**config.mk**
```make
export PLATFORM = asap7
export DESIGN_NAME = k_mult_div_unit_flat
export DESIGN_NICKNAME = d
export VERILOG_FILES = /design/src/rtl/k_muldiv_pkg.sv /design/src/rtl/k_mult_div_unit_if.sv /design/src/rtl/k_muldiv_step.sv /design/src/rtl/k_mult_div_unit.sv /design/src/flat_wrapper.sv
export SDC_FILE = /design/constraint.sdc
export NUM_CORES = 1
export LEC_CHECK = 0
export ABC_AREA = 1
export BUFFER_PORTS_ARGS = -buffer_cell BUFx2_ASAP7_75t_R
export CAP_MARGIN = 20
export CORE_MARGIN = 0.75
export CORE_UTILIZATION = 46
export CORNER = BC
export CTS_CLUSTER_DIAMETER = 25
export CTS_CLUSTER_SIZE = 24
export DETAILED_ROUTE_END_ITERATION = 12
export PLACE_DENSITY = 0.7
export SLEW_MARGIN = 20
export SYNTH_ARGS = -nofsm -noshare
export SYNTH_HDL_FRONTEND = slang
export SYNTH_HIERARCHICAL = 1
export SYNTH_MINIMUM_KEEP_SIZE = 0
export SYNTH_SLANG_ARGS = --single-unit
```
**constraint.sdc**
```tcl
# times in ps, capacitances in fF
create_clock -name clock -period 656 [get_ports clock]
set_clock_uncertainty 15 [all_clocks]
set_input_delay 131.2 -clock clock [delete_from_list [all_inputs] [get_ports clock]]
set_output_delay 131.2 -clock clock [all_outputs]
set_load 2 [all_outputs]
```
**src/rtl/k_muldiv_pkg.sv**
```systemverilog
// k_muldiv_pkg: op encodings, FSM states and iteration count shared by the multiply/divide unit.
package k_muldiv_pkg;
  typedef enum logic [1:0] {OP_MULTU = 2'b00, OP_MULT = 2'b01, OP_DIVU = 2'b10, OP_DIV = 2'b11} op_e;
  typedef enum logic [1:0] {IDLE, LOAD, RUN, FIX} state_e;
  localparam int ITERS = 32;
endpackage

```
**src/rtl/k_mult_div_unit_if.sv**
```systemverilog
// k_mult_div_unit_if: operand/handshake/HI-LO bundle between control logic and the multiply/divide unit.
interface k_mult_div_unit_if #(parameter int WIDTH = 32);
  logic [WIDTH-1:0] K_in1, K_in2, mt_data, hi, lo;
  logic [1:0] op;
  logic start, mt_hi, mt_lo, busy, done;
  modport master(output K_in1, K_in2, start, op, mt_hi, mt_lo, mt_data, input busy, done, hi, lo);
  modport slave(input K_in1, K_in2, start, op, mt_hi, mt_lo, mt_data, output busy, done, hi, lo);
endinterface

```
**src/rtl/k_muldiv_step.sv**
```systemverilog
// k_muldiv_step: one shift-add multiply or restoring shift-subtract divide iteration on the 64-bit working register.
module k_muldiv_step #(parameter int WIDTH = 32) (
  input  logic [2*WIDTH-1:0] work,
  input  logic [WIDTH-1:0]   mag,
  input  logic               div,
  output logic [2*WIDTH-1:0] nxt
);
  logic [WIDTH:0] sum, t, diff;
  always_comb begin
    sum  = {1'b0, work[2*WIDTH-1:WIDTH]} + (work[0] ? {1'b0, mag} : '0);
    t    = work[2*WIDTH-1:WIDTH-1];
    diff = t - {1'b0, mag};
    nxt  = !div ? {sum, work[WIDTH-1:1]} :
           diff[WIDTH] ? {t[WIDTH-1:0], work[WIDTH-2:0], 1'b0} : {diff[WIDTH-1:0], work[WIDTH-2:0], 1'b1};
  end
endmodule

```
**src/rtl/k_mult_div_unit.sv**
```systemverilog
// k_mult_div_unit: iterative MULT/MULTU/DIV/DIVU unit holding the HI/LO registers.
module k_mult_div_unit
  import k_muldiv_pkg::*;
#(parameter int WIDTH = 32) (
  input logic clock,
  input logic reset_n,
  k_mult_div_unit_if.slave bus
);
  localparam logic [4:0] LAST = 5'(ITERS - 1);
  state_e state, nxt;
  op_e op_q;
  logic [WIDTH-1:0] a_q, b_q, mag, abs_a, abs_b, hi_q, lo_q, res_hi, res_lo, quo, rem;
  logic [2*WIDTH-1:0] work, step, prod;
  logic [4:0] cnt;
  logic neg_q, neg_r, done_q, div, sa, sb;
  k_muldiv_step #(.WIDTH(WIDTH)) u_step (.work(work), .mag(mag), .div(div), .nxt(step));
  always_ff @(posedge clock or negedge reset_n)
    if (!reset_n) state <= IDLE;
    else state <= nxt;
  always_comb
    nxt = state == IDLE ? (bus.start ? LOAD : IDLE) :
          state == LOAD ? RUN :
          state == RUN  ? (cnt == LAST ? FIX : RUN) : IDLE;
  always_comb begin
    div    = op_q[1];
    sa     = (op_q == OP_MULT || op_q == OP_DIV) && a_q[WIDTH-1];
    sb     = (op_q == OP_MULT || op_q == OP_DIV) && b_q[WIDTH-1];
    abs_a  = sa ? -a_q : a_q;
    abs_b  = sb ? -b_q : b_q;
    prod   = neg_q ? -work : work;
    quo    = neg_q ? -work[WIDTH-1:0] : work[WIDTH-1:0];
    rem    = neg_r ? -work[2*WIDTH-1:WIDTH] : work[2*WIDTH-1:WIDTH];
    // A zero divisor bypasses the sign fix and reports the raw dividend as remainder
    res_hi = !div ? prod[2*WIDTH-1:WIDTH] : b_q == '0 ? a_q : rem;
    res_lo = !div ? prod[WIDTH-1:0] : b_q == '0 ? '1 : quo;
  end
  always_ff @(posedge clock or negedge reset_n)
    if (!reset_n) begin
      op_q   <= OP_MULTU;
      a_q    <= '0;
      b_q    <= '0;
      mag    <= '0;
      work   <= '0;
      cnt    <= '0;
      neg_q  <= 1'b0;
      neg_r  <= 1'b0;
      done_q <= 1'b0;
      hi_q   <= '0;
      lo_q   <= '0;
    end else begin
      done_q <= state == FIX;
      if (state == IDLE && bus.start) begin
        op_q <= op_e'(bus.op);
        a_q  <= bus.K_in1;
        b_q  <= bus.K_in2;
      end
      if (state == LOAD) begin
        mag   <= div ? abs_b : abs_a;
        work  <= {{WIDTH{1'b0}}, div ? abs_a : abs_b};
        cnt   <= '0;
        neg_q <= sa ^ sb;
        neg_r <= sa;
      end
      if (state == RUN) begin
        work <= step;
        cnt  <= cnt + 5'd1;
      end
      if (state == FIX) begin
        hi_q <= res_hi;
        lo_q <= res_lo;
      end else begin
        if (bus.mt_hi) hi_q <= bus.mt_data;
        if (bus.mt_lo) lo_q <= bus.mt_data;
      end
    end
  assign bus.busy = state != IDLE;
  assign bus.done = done_q;
  assign bus.hi   = hi_q;
  assign bus.lo   = lo_q;
endmodule
```
**src/flat_wrapper.sv**
```systemverilog
// flat-port wrapper written by rule: the top's interface ports become plain ports
module k_mult_div_unit_flat import k_muldiv_pkg::*;
#(parameter int WIDTH = 32)
  (clock, reset_n, bus_K_in1, bus_K_in2, bus_start, bus_op, bus_mt_hi, bus_mt_lo, bus_mt_data, bus_busy, bus_done, bus_hi, bus_lo);
  k_mult_div_unit_if #(.WIDTH(WIDTH)) bus_i ();
  input logic clock;
  input logic reset_n;
  input wire logic [$bits(bus_i.K_in1)-1:0] bus_K_in1;
  input wire logic [$bits(bus_i.K_in2)-1:0] bus_K_in2;
  input wire logic [$bits(bus_i.start)-1:0] bus_start;
  input wire logic [$bits(bus_i.op)-1:0] bus_op;
  input wire logic [$bits(bus_i.mt_hi)-1:0] bus_mt_hi;
  input wire logic [$bits(bus_i.mt_lo)-1:0] bus_mt_lo;
  input wire logic [$bits(bus_i.mt_data)-1:0] bus_mt_data;
  output wire logic [$bits(bus_i.busy)-1:0] bus_busy;
  output wire logic [$bits(bus_i.done)-1:0] bus_done;
  output wire logic [$bits(bus_i.hi)-1:0] bus_hi;
  output wire logic [$bits(bus_i.lo)-1:0] bus_lo;
  assign bus_i.K_in1 = bus_K_in1;
  assign bus_i.K_in2 = bus_K_in2;
  assign bus_i.start = bus_start;
  assign bus_i.op = bus_op;
  assign bus_i.mt_hi = bus_mt_hi;
  assign bus_i.mt_lo = bus_mt_lo;
  assign bus_i.mt_data = bus_mt_data;
  assign bus_busy = bus_i.busy;
  assign bus_done = bus_i.done;
  assign bus_hi = bus_i.hi;
  assign bus_lo = bus_i.lo;
  k_mult_div_unit #(.WIDTH(WIDTH)) u_core (.clock(clock), .reset_n(reset_n), .bus(bus_i));
endmodule
```
==> impl_results.md, run 1 <==
* Run status: complete, no violations
* Hold/Removal Path Class: flip-flop to flip-flop
* Buffers inserted during post-CTS setup optimization at 0
* Root buffer selected by CTS: BUFx8
* Worst IR Drop VDD at 5650 uV
* Leading cell type in the layout, fill and taps excluded: NAND2x1
* Die width at 30.8 um
* Core footprint at 853 um2
* Static leakage at 232 nW
* Number of setup violations in the final report at 0
* Routed M3 length at 5050 um
* Area Growth Syn to Fin at 5.73%
* Antenna-violating nets left at 0
* Startpoint of the tightest hold check path: u_core/mag[8]
* Flops & latches, synth at 236
* Element type at the critical path end: flip-flop
* Area of the multi-input gates at 272 um2
* Global-route total usage across every layer at 13.0%
* Worst setup margin at 208 ps
* Fillers at 4,618
* Worst Setup Start Kind: flip-flop
* Post-synthesis instance area at 395 um2
* Worst slew slack as a fraction of its limit at 12.8%
* HPWL reported at the end of detailed placement at 8470 um
* Total wire length after detailed routing at 10,600 um
* Routed vias at 30,400
* Via count of the first global-routing pass at 25,900
* Source-to-sink clock delay at the later pin of the worst-skew pair at 67 ps
* Vert. Die Dim at 30.8 um
* Clock buffer depth at 3
* Grt M2 use at 32.6%
* CTS tree: done
* First-pass GRT wire length at 15,400 um
* DRT iter0 DRCs at 536
* Initial core utilization at 46.3%
* Measured slew at the worst slew-check pin at 279 ps
* Post-route clock period utilization at 68.3%
* Post-synthesis sequential area ratio at 22.6%
* Data required, critical path at 690 ps
* Routed wire length per instance at 2.68 um
* Number of optimization iterations in the first detailed-route pass at 4
* Die Area at 950 um2
* M2 wire length at 4050 um
* Final antenna diode count at 0
* Post-detailed-route via-to-cell ratio at 7.72
* Number of instances in the synthesized netlist at 3,399
* Proportion of layout cells with a drive suffix above 1 at 20.8%
* Placement Rows at 108
* Number of buffers added by the clock tree synthesis step at 13
* Routed wl M4 at 1280 um
* # Max-Cap Violations at 0
* GR Layer Usage M4 at 3.16%
* Warnings, synthesis at 34
* Count of buffers inserted at the top-level ports at 168
* Gp weighted congestion at 0.641
* Clock sinks at 236
* TNS Setup at 0 ps
* Final hold violation count at 0
* Net total in the final layout at 3,769
* Global routing usage on M3 at 26.0%
* Crit path arrival time at 482 ps
* IO Count at 169
* DRC Markers at 0
* Peak-usage layer in the global routing report: M2
* Highest-count cells in the layout ignoring fill and taps: NAND2x1 (577), NOR2x1 (424), INVx1 (410), OAI21x1 (352), AOI21x1 (267)
* Startpoint of the worst setup timing path: u_core/work[0]
* Number of instances resized during post-cts repair at 0
* Tmin final at 448 ps
* Register cell area after layout at 89.5 um2
* Maximum level of the CTS H-tree at 1
* Clock transition at the registers of the reported paths at 16 ps
* GR Overflow Total at 0
* Max-slew violation total from the final report at 0
* Power per standard cell area at 16,900 nW/um2
* RSZ-0062 raised after global routing: false
* Maximum frequency from static timing analysis at 2.23 GHz
* Start of the worst register-to-register path: u_core/work[0]
* Number of hold-repair buffers added at the cts stage at 0
* Cell variety after synth at 48
* Setup WS pre-CTS at 228 ps
* Post-synthesis average cell area at 0.116 um2
* Category of the critical setup timing path: flip-flop to flip-flop
* Maximum number of pins on one net before global-route repair at 134
* Maximum fanout count along the critical path at 33
Yosys cell counts, drive strengths merged:
cell	n	share of area (%)
OA22	3	0.11
BUF	178	3.9
OA211	2	0.059
TIEHI	1	0.011
AOI22	9	0.33
AO32	2	0.059
AOI221	1	0.052
AND4	6	0.15
NOR2	452	10
OR2	23	0.51
XOR2	158	6.4
AO22	49	1.6
AOI211	3	0.13
AO21	211	4.7
AND3	41	1.0
XNOR2	33	1.3
OR3	2	0.044
OR4	1	0.026
OA21	118	3.0
OAI22	15	0.55
OAI21	352	10
OA31	1	0.055
AOI21	267	7.9
NOR3	31	1.3
AO221	2	0.074
INV	430	4.8
DFFASRHQN	236	23
NAND3	34	1.4
FA	2	0.10
AND2	117	2.6
NAND2	619	14
worst paths after layout:
path	endpoint	slack (ps)	cells after the start
min in group asynchronous	u_core/bus.hi[18]	47	1
max in group asynchronous	u_core/b_q[23]	426	3
max reg2reg	u_core/work[52]	208	14
max	u_core/work[52]	208	14
min reg2reg	u_core/mag[8]	24	1
min	u_core/mag[8]	24	1
metal layers:
metal  share of wire, %  vias to the layer above
M7                    0                        -
M6                    0                        0
M5                  1.6                        0
M4                   12                      148
M3                   48                     2213
M2                   38                    16900
M1                    -                    11100
kinds of logic after synthesis:
logic type      count (synthesis)  share of synthesized area [%]
compound gates               1035                           29.0
xor+xnor                      191                           7.75
fa+ha+maj                       2                          0.103
buf+inv                       608                           8.68
flops                         236                           22.6
other cells                     1                         0.0111
simple gates                 1326                           31.8
area by class of cell:
class	instances	share of cell area [%]
inverters	430	4.59
flip-flops and latches	236	21.4
clock inverters	2	0.0523
tie cells	236	2.47
repair buffers	193	3.68
well taps	271	1.89
clock buffers	13	0.893
multi-input cells	2554	65.0
registers in the layout, summed over array words and instances (netlist names):
signal	count
u_core/work	64
u_core/state	2
u_core/neg_r	1
u_core/b_q	32
u_core/bus.done	1
u_core/bus.hi	32
u_core/op_q	2
u_core/a_q	32
u_core/bus.lo	32
u_core/cnt	5
u_core/mag	32
u_core/neg_q	1
power breakdown:
group          leakage (nW)  switching (mW)  total (mW)  internal [mW]
logic                   201            3.27        5.45           2.17
registers              27.0           0.378        1.26          0.879
clock network          3.90           0.195       0.358          0.163
worst max-delay path, stage by stage (launching register included):
cell and delay, ps:
DFFASRHQNx1 70, INVx2 57, BUFx3 54, NAND2x1 21, XOR2x2 35, NOR2x1 17, NAND2x1 16, NOR2x1 11
NAND2x1 15, AOI21x1 14, INVx1 13, AND3x1 21, OAI21x1 10, OAI21x1 7, AO22x1 17
through the flow:
stage               hold WS, ps  utilization (%)  power, mW  instances  area [um2]
finish                     23.8             49.0       7.06       3935         418
global route               24.8             49.0       7.25       3935         418
CTS                        23.7             48.9       6.98       3931         417
detailed placement         23.5             48.4       6.62       3916         413
global placement           23.3             48.4       6.59       3916         413
floorplan                  21.9                -       5.99       3634         406
Note: power is estimated with default switching activity, not from simulation.
==> run 2: changes to the inputs <==
--- a/config.mk
+++ b/config.mk
@@ -5,7 +5,7 @@
 export SDC_FILE = /design/constraint.sdc
 export NUM_CORES = 1
 export LEC_CHECK = 0
-export ABC_AREA = 1
+export ABC_AREA = 0
 export BUFFER_PORTS_ARGS = -buffer_cell BUFx2_ASAP7_75t_R
 export CAP_MARGIN = 20
 export CORE_MARGIN = 0.75
==> constraint.sdc (replaced) <==
# times in ps, capacitances in fF
create_clock -name clock -period 440 [get_ports clock]
set_clock_uncertainty 15 [all_clocks]
set_input_delay 88 -clock clock [delete_from_list [all_inputs] [get_ports clock]]
set_output_delay 88 -clock clock [all_outputs]
set_load 2 [all_outputs]
==> run 2 against run 1 <==
Critical path depth rose by 1. Die area fell by 7.3%. Utilization rose by 0.65 points. Register-to-register slack got worse by 200 ps. Critical path type unchanged.
==> impl_results.md, run 2 <==
* Warnings, synthesis at 34 (unchanged)
* Power per standard cell area at 24,500 nW/um2 (+45%)
* Routed vias at 30,300 (-0.42%)
* Post-synthesis instance area at 365 um2 (-7.7%)
* Antenna-violating nets left at 0 (unchanged)
* Global-route total usage across every layer at 13.9% (+0.88 points)
* Flops & latches, synth at 236 (unchanged)
* Root buffer selected by CTS: BUFx8
* Top post-synthesis cells by count: AO21x1 (422), INVx1 (294), AND2x2 (292)
* Run status: complete, no violations
* Via count of the first global-routing pass at 25,000 (-3.3%)
* Max-slew violation total from the final report at 0 (unchanged)
* Number of hold-repair buffers added at the cts stage at 0 (unchanged)
* IO Count at 169 (unchanged)
* Measured slew at the worst slew-check pin at 254 ps (-25.3 ps)
* Highest-count cells in the layout ignoring fill and taps: AO21x1 (422), AND2x2 (292), INVx1 (291), XNOR2x2 (242)
* Cell variety after synth at 52 (+8.3%)
* Simple-gate share of the synthesized area at 24.9% (-6.9 points)
* Maximum number of pins on one net before global-route repair at 88 (-34%)
* Post-detailed-route via-to-cell ratio at 8.51 (+10%)
* Final design instance area without fill at 392 um2 (-6.2%)
* Worst slew slack as a fraction of its limit at 20.7% (+7.9 points)
* Routed wire length per instance at 2.97 um (+11%)
* Fillers at 4,360 (-5.6%)
* Proportion of layout cells with a drive suffix above 1 at 36.7% (+16 points)
* Adder and majority gate portion of the synthesized area at 1.33% (+1.2 points)
* Total wire length after detailed routing at 10,600 um (+0.21%)
* Most common flop cell mapped by yosys: DFFASRHQNx1
* Maximum fanout count along the critical path at 38 (+15%)
* Worst Setup Start Kind: flip-flop
* Post-route clock period utilization at 99.1% (+31 points)
* GR Overflow Total at 0 (unchanged)
* CTS tree: done
* Maximum frequency from static timing analysis at 2.29 GHz (+2.8%)
* First-pass GRT wire length at 15,300 um (-0.86%)
* TNS Setup at 0 ps (unchanged)
* Number of setup violations in the final report at 0 (unchanged)
* Delay contributed by the slowest stage of the critical path at 48 ps (-21 ps)
* Share of the synthesized area in compound gates (AO/OA/AOI/OAI) at 28.5% (-0.50 points)
* Net total in the final layout at 3,399 (-9.8%)
* Number of standard cells in the layout, taps in and fillers out at 3,555 (-9.7%)
* Clock sinks at 236 (unchanged)
* Number of instances in the synthesized netlist at 2,998 (-12%)
* Element type at the critical path end: flip-flop
* Count of buffers inserted at the top-level ports at 168 (unchanged)
* Die Area at 880 um2 (-7.3%)
* Largest register by flop count: u_core/work
* Count of placed standard cells including taps at 3,540 (-9.6%)
* Data required, critical path at 482 ps (-208 ps)
* Category of the critical setup timing path: flip-flop to flip-flop
* Post-synthesis average cell area at 0.122 um2 (+4.7%)
* Dominant cell by count in the synthesized netlist: AO21x1
* Largest cells by area after synthesis: DFFASRHQNx1 (25%), XNOR2x2 (11%), AO21x1 (10%)
* Tmin final at 436 ps (-12.0 ps)
* DRT iter0 DRCs at 1,074 (+100%)
* Post-synthesis sequential area ratio at 24.5% (+1.9 points)
* Instance area after placement at 388 um2 (-6.0%)
* RSZ-0062 raised after global routing: false
* Placement Rows at 104 (-3.7%)
* Worst IR Drop VDD at 6300 uV (+12%)
* HPWL reported at the end of detailed placement at 8280 um (-2.2%)
* Number of instances resized during post-cts repair at 0 (unchanged)
* Crit path arrival time at 478 ps (-4 ps)
* Combinational family with the most area after synthesis: compound AO/OA/AOI/OAI gates
* Static leakage at 232 nW (+0.31%)
* Worst hold margin at 12.4 ps (-11.4 ps)
* Gp weighted congestion at 0.659 (+2.8%)
* Core footprint at 790 um2 (-7.4%)
* Cell chain of the critical path: INVx2 -> BUFx6f -> BUFx6f -> AND2x2 -> AND3x1 -> OR3x1 -> AND4x1 -> AND4x1 -> OR3x1 -> AO21x1 -> XNOR2x2 -> OA22x2 -> AND2x2 -> AO21x1 -> AO22x1
* Die width at 29.7 um (-3.7%)
* Cell with the biggest individual delay on the critical path: DFFASRHQNx1
* Final antenna diode count at 0 (unchanged)
* Final hold violation count at 0 (unchanged)
* Vert. Die Dim at 29.7 um (-3.7%)
* DRC Markers at 0 (unchanged)
* Clock buffer depth at 3 (unchanged)
* Number of optimization iterations in the first detailed-route pass at 6 (+2)
* Area Growth Syn to Fin at 7.43%
* Number of buffers added by the clock tree synthesis step at 13 (unchanged)
* Buffers inserted during post-CTS setup optimization at 0 (unchanged)
* Post-synth top area cell: DFFASRHQNx1
* Hold/Removal Path Class: input port to async pin
* # Max-Cap Violations at 0 (unchanged)
* Initial core utilization at 46.2% (-0.13 points)
* Source-to-sink clock delay at the later pin of the worst-skew pair at 67 ps (about the same)
* Maximum level of the CTS H-tree at 1 (unchanged)
* Flip-flop count of the largest register, all copies and words added at 64 (unchanged)
* Leading cell type in the layout, fill and taps excluded: AO21x1
* Xor/xnor cell area share of the yosys netlist at 12.4% (+4.6 points)
* Clock transition at the registers of the reported paths at 17 ps (about the same)
* Ys async rst share at 100% (unchanged)
* Area share of the leading cell type in the synthesized netlist at 24.5% (+1.9 points)
* Post-layout power at 9.62 mW (+36%)
-- run 2: changes by cell type in the layout (fill, tap and decap cells not counted), moves of 101 or more --
cell and change:
NAND2x1 -464, OAI21x1 -310, NOR2x1 -263, AOI21x1 -218, AO21x1 +212, XNOR2x2 +210, AND2x2 +176, XOR2x2 -125
INVx1 -119, AND4x1 +101
-- run 2: layout make-up --
class                           instances  area (um2)  area share (%)
Clock buffer                           13        3.73           0.952
Multi-Input combinational cell       2236         245            62.6
Tap cell                              261        7.61            1.94
Sequential cell                       236        89.5            22.8
Clock inverter                          2       0.219          0.0558
Tie cell                              236        10.3            2.63
Inverter                              294        12.9            3.29
Timing Repair Buffer                  277        22.6            5.76
-- run 2: worst max-delay path: cells and delay by family (launching register included) --
family,cells,cell delay [ps]
AND/OR/NAND/NOR,7,167
AO/OA/AOI/OAI,4,68
buffers and inverters,3,64
flip-flops,1,48
XOR/XNOR,1,24
-- run 2: logic make-up after synthesis --
group,count (synthesis)
adder cells (fa/ha/maj),36
AND/OR/NAND/NOR,986
other,1
XOR/XNOR,281
flip-flops,236
buffers and inverters,525
AO/OA/AOI/OAI,933
-- run 2: path summary, 6_finish.rpt --
| kind | from | endpoint | cells past startpoint | slack, ps |
|---|---|---|---|---|
| worst min-delay path | reset_n | u_core/mag[7] | 1 | 12 |
| min in group clock | bus_K_in2[0] | u_core/b_q[0] | 2 | 18 |
| worst max register to register | u_core/work[0] | u_core/work[57] | 15 | 4 |
| worst min register to register | u_core/mag[5] | u_core/mag[5] | 1 | 24 |
| max in group asynchronous | reset_n | u_core/bus.lo[5] | 2 | 266 |
| worst max-delay path | u_core/work[0] | u_core/work[57] | 15 | 4 |
-- run 2: report_power, final --
part           switching [mW]  total (mW)  internal [mW]
Sequential              0.509        1.83           1.32
Clock                   0.287       0.530          0.243
Combinational            3.54        7.26           3.71
-- run 2: stage by stage --
step	setup slack (ps)	utilization, %
5_1_grt	3.36	49.6
2_1_floorplan	-12.2	-
3_5_place_dp	24.4	49.1
6_report	4.16	49.6
4_1_cts	20.5	49.6
3_3_place_gp	28.4	49.1
-- run 2: metal layers --
layer	routed length, um	vias up	track usage [%]
M1	-	10800	-
M2	3800	16800	34.0
M3	5040	2452	27.5
M4	1560	166	4.66
M5	159	18	1.36
M6	17	2	0
M7	0	-	0
==> run 3: changes to the inputs <==
--- a/config.mk
+++ b/config.mk
@@ -15,6 +15,7 @@
 export CTS_CLUSTER_SIZE = 24
 export DETAILED_ROUTE_END_ITERATION = 12
 export PLACE_DENSITY = 0.7
+export REMOVE_ABC_BUFFERS = 1
 export SLEW_MARGIN = 20
 export SYNTH_ARGS = -nofsm -noshare
 export SYNTH_HDL_FRONTEND = slang
==> run 3 against run 2 <==
The run now ends with negative setup slack unresolved. Largest power group unchanged. Combinational power is 0.8% higher. Critical path type unchanged. Critical path depth stayed put. Fmax is 8.0% lower. Non-clock buffer count is 9 higher. Die area stayed put. Power is 0.62% higher. Design area is 0.10% higher. Via count is 1.4% higher. Global-route usage is 0.14 points higher. Utilization is 0.052 points higher.
==> impl_results.md, run 3 (synthesis gave the netlist of run 2 again) <==
* Gp weighted congestion at 0.637 (-3.3%)
* Largest register by flop count: u_core/work
* Post-detailed-route via-to-cell ratio at 8.61 (+1.2%)
* Delay-heaviest family, CP: compound AO/OA/AOI/OAI gates
* Vert. Die Dim at 29.7 um (unchanged)
* Worst slew slack as a fraction of its limit at 10.8% (-9.9 points)
* Number of setup violations in the final report at 12 (+12)
* Switching part of the total at 45.2% (+0.13 points)
* Highest-count cells in the layout ignoring fill and taps: AO21x1 (422), AND2x2 (292), INVx1 (291), XNOR2x2 (242)
* Measured slew at the worst slew-check pin at 285 ps (+31.8 ps)
* Clock share of power at 5.4% (about the same)
* Via count of the first global-routing pass at 25,500 (+1.8%)
* Core footprint at 790 um2 (unchanged)
* Routed wl M4 at 1800 um (+15%)
* Net total in the final layout at 3,408 (+0.26%)
* Maximum fanout count along the critical path at 90 (+140%)
* First-pass GRT wire length at 15,400 um (+0.68%)
* Crit path buf inv count at 3 (unchanged)
* M2 wire length at 3730 um (-1.9%)
* Initial core utilization at 46.2% (unchanged)
* CTS tree: done
* Routed vias at 30,700 (+1.4%)
* Count of buffers inserted at the top-level ports at 168 (unchanged)
* Source-to-sink clock delay at the later pin of the worst-skew pair at 66 ps (about the same)
* Crit path arrival time at 517 ps (+39 ps)
* DRT iter0 DRCs at 945 (-12%)
* Category of the critical setup timing path: flip-flop to flip-flop
* Instance area after placement at 389 um2 (+0.13%)
* Start of the worst register-to-register path: u_core/work[0]
* Portion of total power attributed to sequential cells at 19.0% (about the same)
* # Max-Cap Violations at 0 (unchanged)
* Cell with the biggest individual delay on the critical path: BUFx4f
* Data required, critical path at 483 ps (about the same)
* Clock transition at the registers of the reported paths at 16 ps (about the same)
* Final design utilization at 49.7% (+0.052 points)
* Routed M3 length at 5010 um (-0.60%)
* RSZ-0062 raised after global routing: false
* Leading cell type in the layout, fill and taps excluded: AO21x1
* GR Overflow Total at 0 (unchanged)
* Proportion of layout cells with a drive suffix above 1 at 36.9% (+0.12 points)
* Maximum level of the CTS H-tree at 1 (unchanged)
* Flip-flop count of the largest register, all copies and words added at 64 (unchanged)
* Root buffer selected by CTS: BUFx8
* Number of instances resized during post-cts repair at 0 (unchanged)
* Routed wire length per instance at 3.02 um (+1.6%)
* Number of hold-repair buffers added at the cts stage at 0 (unchanged)
* Die Area at 880 um2 (unchanged)
* Switching power of the nets at 4.38 mW (+0.91%)
* IO Count at 169 (unchanged)
* Clock buffer depth at 3 (unchanged)
* Number of optimization iterations in the first detailed-route pass at 5 (-1)
* Worst setup margin at -33.7 ps (-37.9 ps)
* Delay contributed by the slowest stage of the critical path at 56 ps (+8 ps)
* Total wire length after detailed routing at 10,800 um (+1.9%)
* Total number of cells along the worst setup path at 15 (unchanged)
* Run status: complete, but fails checks
* Power share of the combinational group at 75.6% (+0.2 points)
* TNS Setup at -238 ps (-238 ps)
* Placement Rows at 104 (unchanged)
* Final design instance area without fill at 393 um2 (+0.10%)
* Clock sinks at 236 (unchanged)
* Startpoint of the worst setup timing path: u_core/work[0]
* Path depth of the worst reg2reg path at 15 (unchanged)
* Capture point of the worst reg-to-reg path: u_core/work[60]
* Static leakage at 233 nW (about the same)
* Maximum number of pins on one net before global-route repair at 91 (+3.4%)
* Most Frequent Cell on Critical Path: AO21x1
* Maximum frequency from static timing analysis at 2.11 GHz (-8.0%)
* HPWL reported at the end of detailed placement at 8270 um (-0.13%)
* Worst IR Drop VDD at 6670 uV (+5.8%)
* DRC Markers at 0 (unchanged)
* Area Growth Syn to Fin at 7.54%
* Antenna-violating nets left at 0 (unchanged)
* Die width at 29.7 um (unchanged)
* Global-route total usage across every layer at 14.0% (+0.14 points)
* Tmin final at 474 ps (+37.9 ps)
* Final hold violation count at 0 (unchanged)
* Reg2Reg Setup Slack at -34 ps (-38 ps)
* Violated checks: negative setup slack
* Worst Setup Start Kind: flip-flop
* Element type at the critical path end: flip-flop
* Number of buffers added by the clock tree synthesis step at 13 (unchanged)
* Buffers inserted during post-CTS setup optimization at 0 (unchanged)
* Final antenna diode count at 0 (unchanged)
* End of the critical path: u_core/work[60]
* Design internal power at 5.30 mW (+0.38%)
* Post-route clock period utilization at 108% (+8.6 points)
* Power per standard cell area at 24,700 nW/um2 (+0.51%)
* Max-slew violation total from the final report at 0 (unchanged)
* Hold/Removal Path Class: input port to async pin
* Cell chain of the critical path: INVx2 -> BUFx6f -> BUFx4f -> AND2x2 -> XNOR2x2 -> NOR2x1 -> AO21x1 -> AO21x1 -> AO21x1 -> OR4x1 -> OAI21x1 -> AOI211x1 -> AND2x2 -> AO21x1 -> AO22x1
-- run 3: routing by layer --
| layer | track usage [%] | vias to the layer above | share of wire [%] |
|---|---|---|---|
| M3 | 27.3 | 2746 | 46 |
| M1 | - | 10800 | - |
| M5 | 1.68 | 10 | 2.1 |
| M6 | 0 | 0 | 0.11 |
| M7 | 0 | - | 0 |
| M4 | 5.67 | 232 | 17 |
| M2 | 33.8 | 16900 | 35 |
-- run 3: power by group through the flow --
stage	Combinational [mW]	Clock [mW]	Sequential (mW)
floorplan	6.10	0	1.82
global placement	7.16	0	1.84
detailed placement	7.19	0	1.84
CTS	7.20	0.522	1.82
global route	7.51	0.542	1.85
finish	7.32	0.525	1.83
-- run 3: final cells by class --
type,count,area [um2]
repair buffers,286,23.2
multi-input cells,2236,245
tie cells,236,10.3
clock inverters,1,0.0729
fillers,4257,397
inverters,294,12.9
well taps,261,7.61
flip-flops and latches,236,89.5
clock buffers,13,3.73
-- run 3: how the worst min path moves through the flow --
stage | cells past startpoint | from | endpoint
after global placement | 1 | u_core/mag[3] | u_core/mag[3]
after CTS | 2 | bus_K_in1[28] | u_core/a_q[28]
after floorplan | 1 | u_core/mag[18] | u_core/mag[18]
final | 1 | reset_n | u_core/op_q[0]
after global routing | 1 | reset_n | u_core/a_q[5]
after detailed placement | 1 | u_core/mag[6] | u_core/mag[6]
-- run 3: metrics by stage --
step	power, mW	setup slack [ps]	instances	hold WS (ps)
3_5_place_dp	9.03	14.4	3549	24.5
5_1_grt	9.90	0.505	3563	15.9
4_1_cts	9.54	10.0	3563	16.4
3_3_place_gp	8.99	18.8	3549	24.2
2_1_floorplan	7.92	-605	3002	22.2
6_report	9.68	-33.7	3563	16.0
-- run 3: worst reg2reg max path, stage by stage, from the launching register on --
cell         delay (ps)
DFFASRHQNx1          46
INVx2                12
BUFx6f               24
BUFx4f              144
AND2x2               22
XNOR2x2              24
NOR2x1               18
AO21x1               27
AO21x1               21
AO21x1               18
OR4x1                30
OAI21x1               8
AOI211x1              8
AND2x2               17
AO21x1               16
AO22x1               19
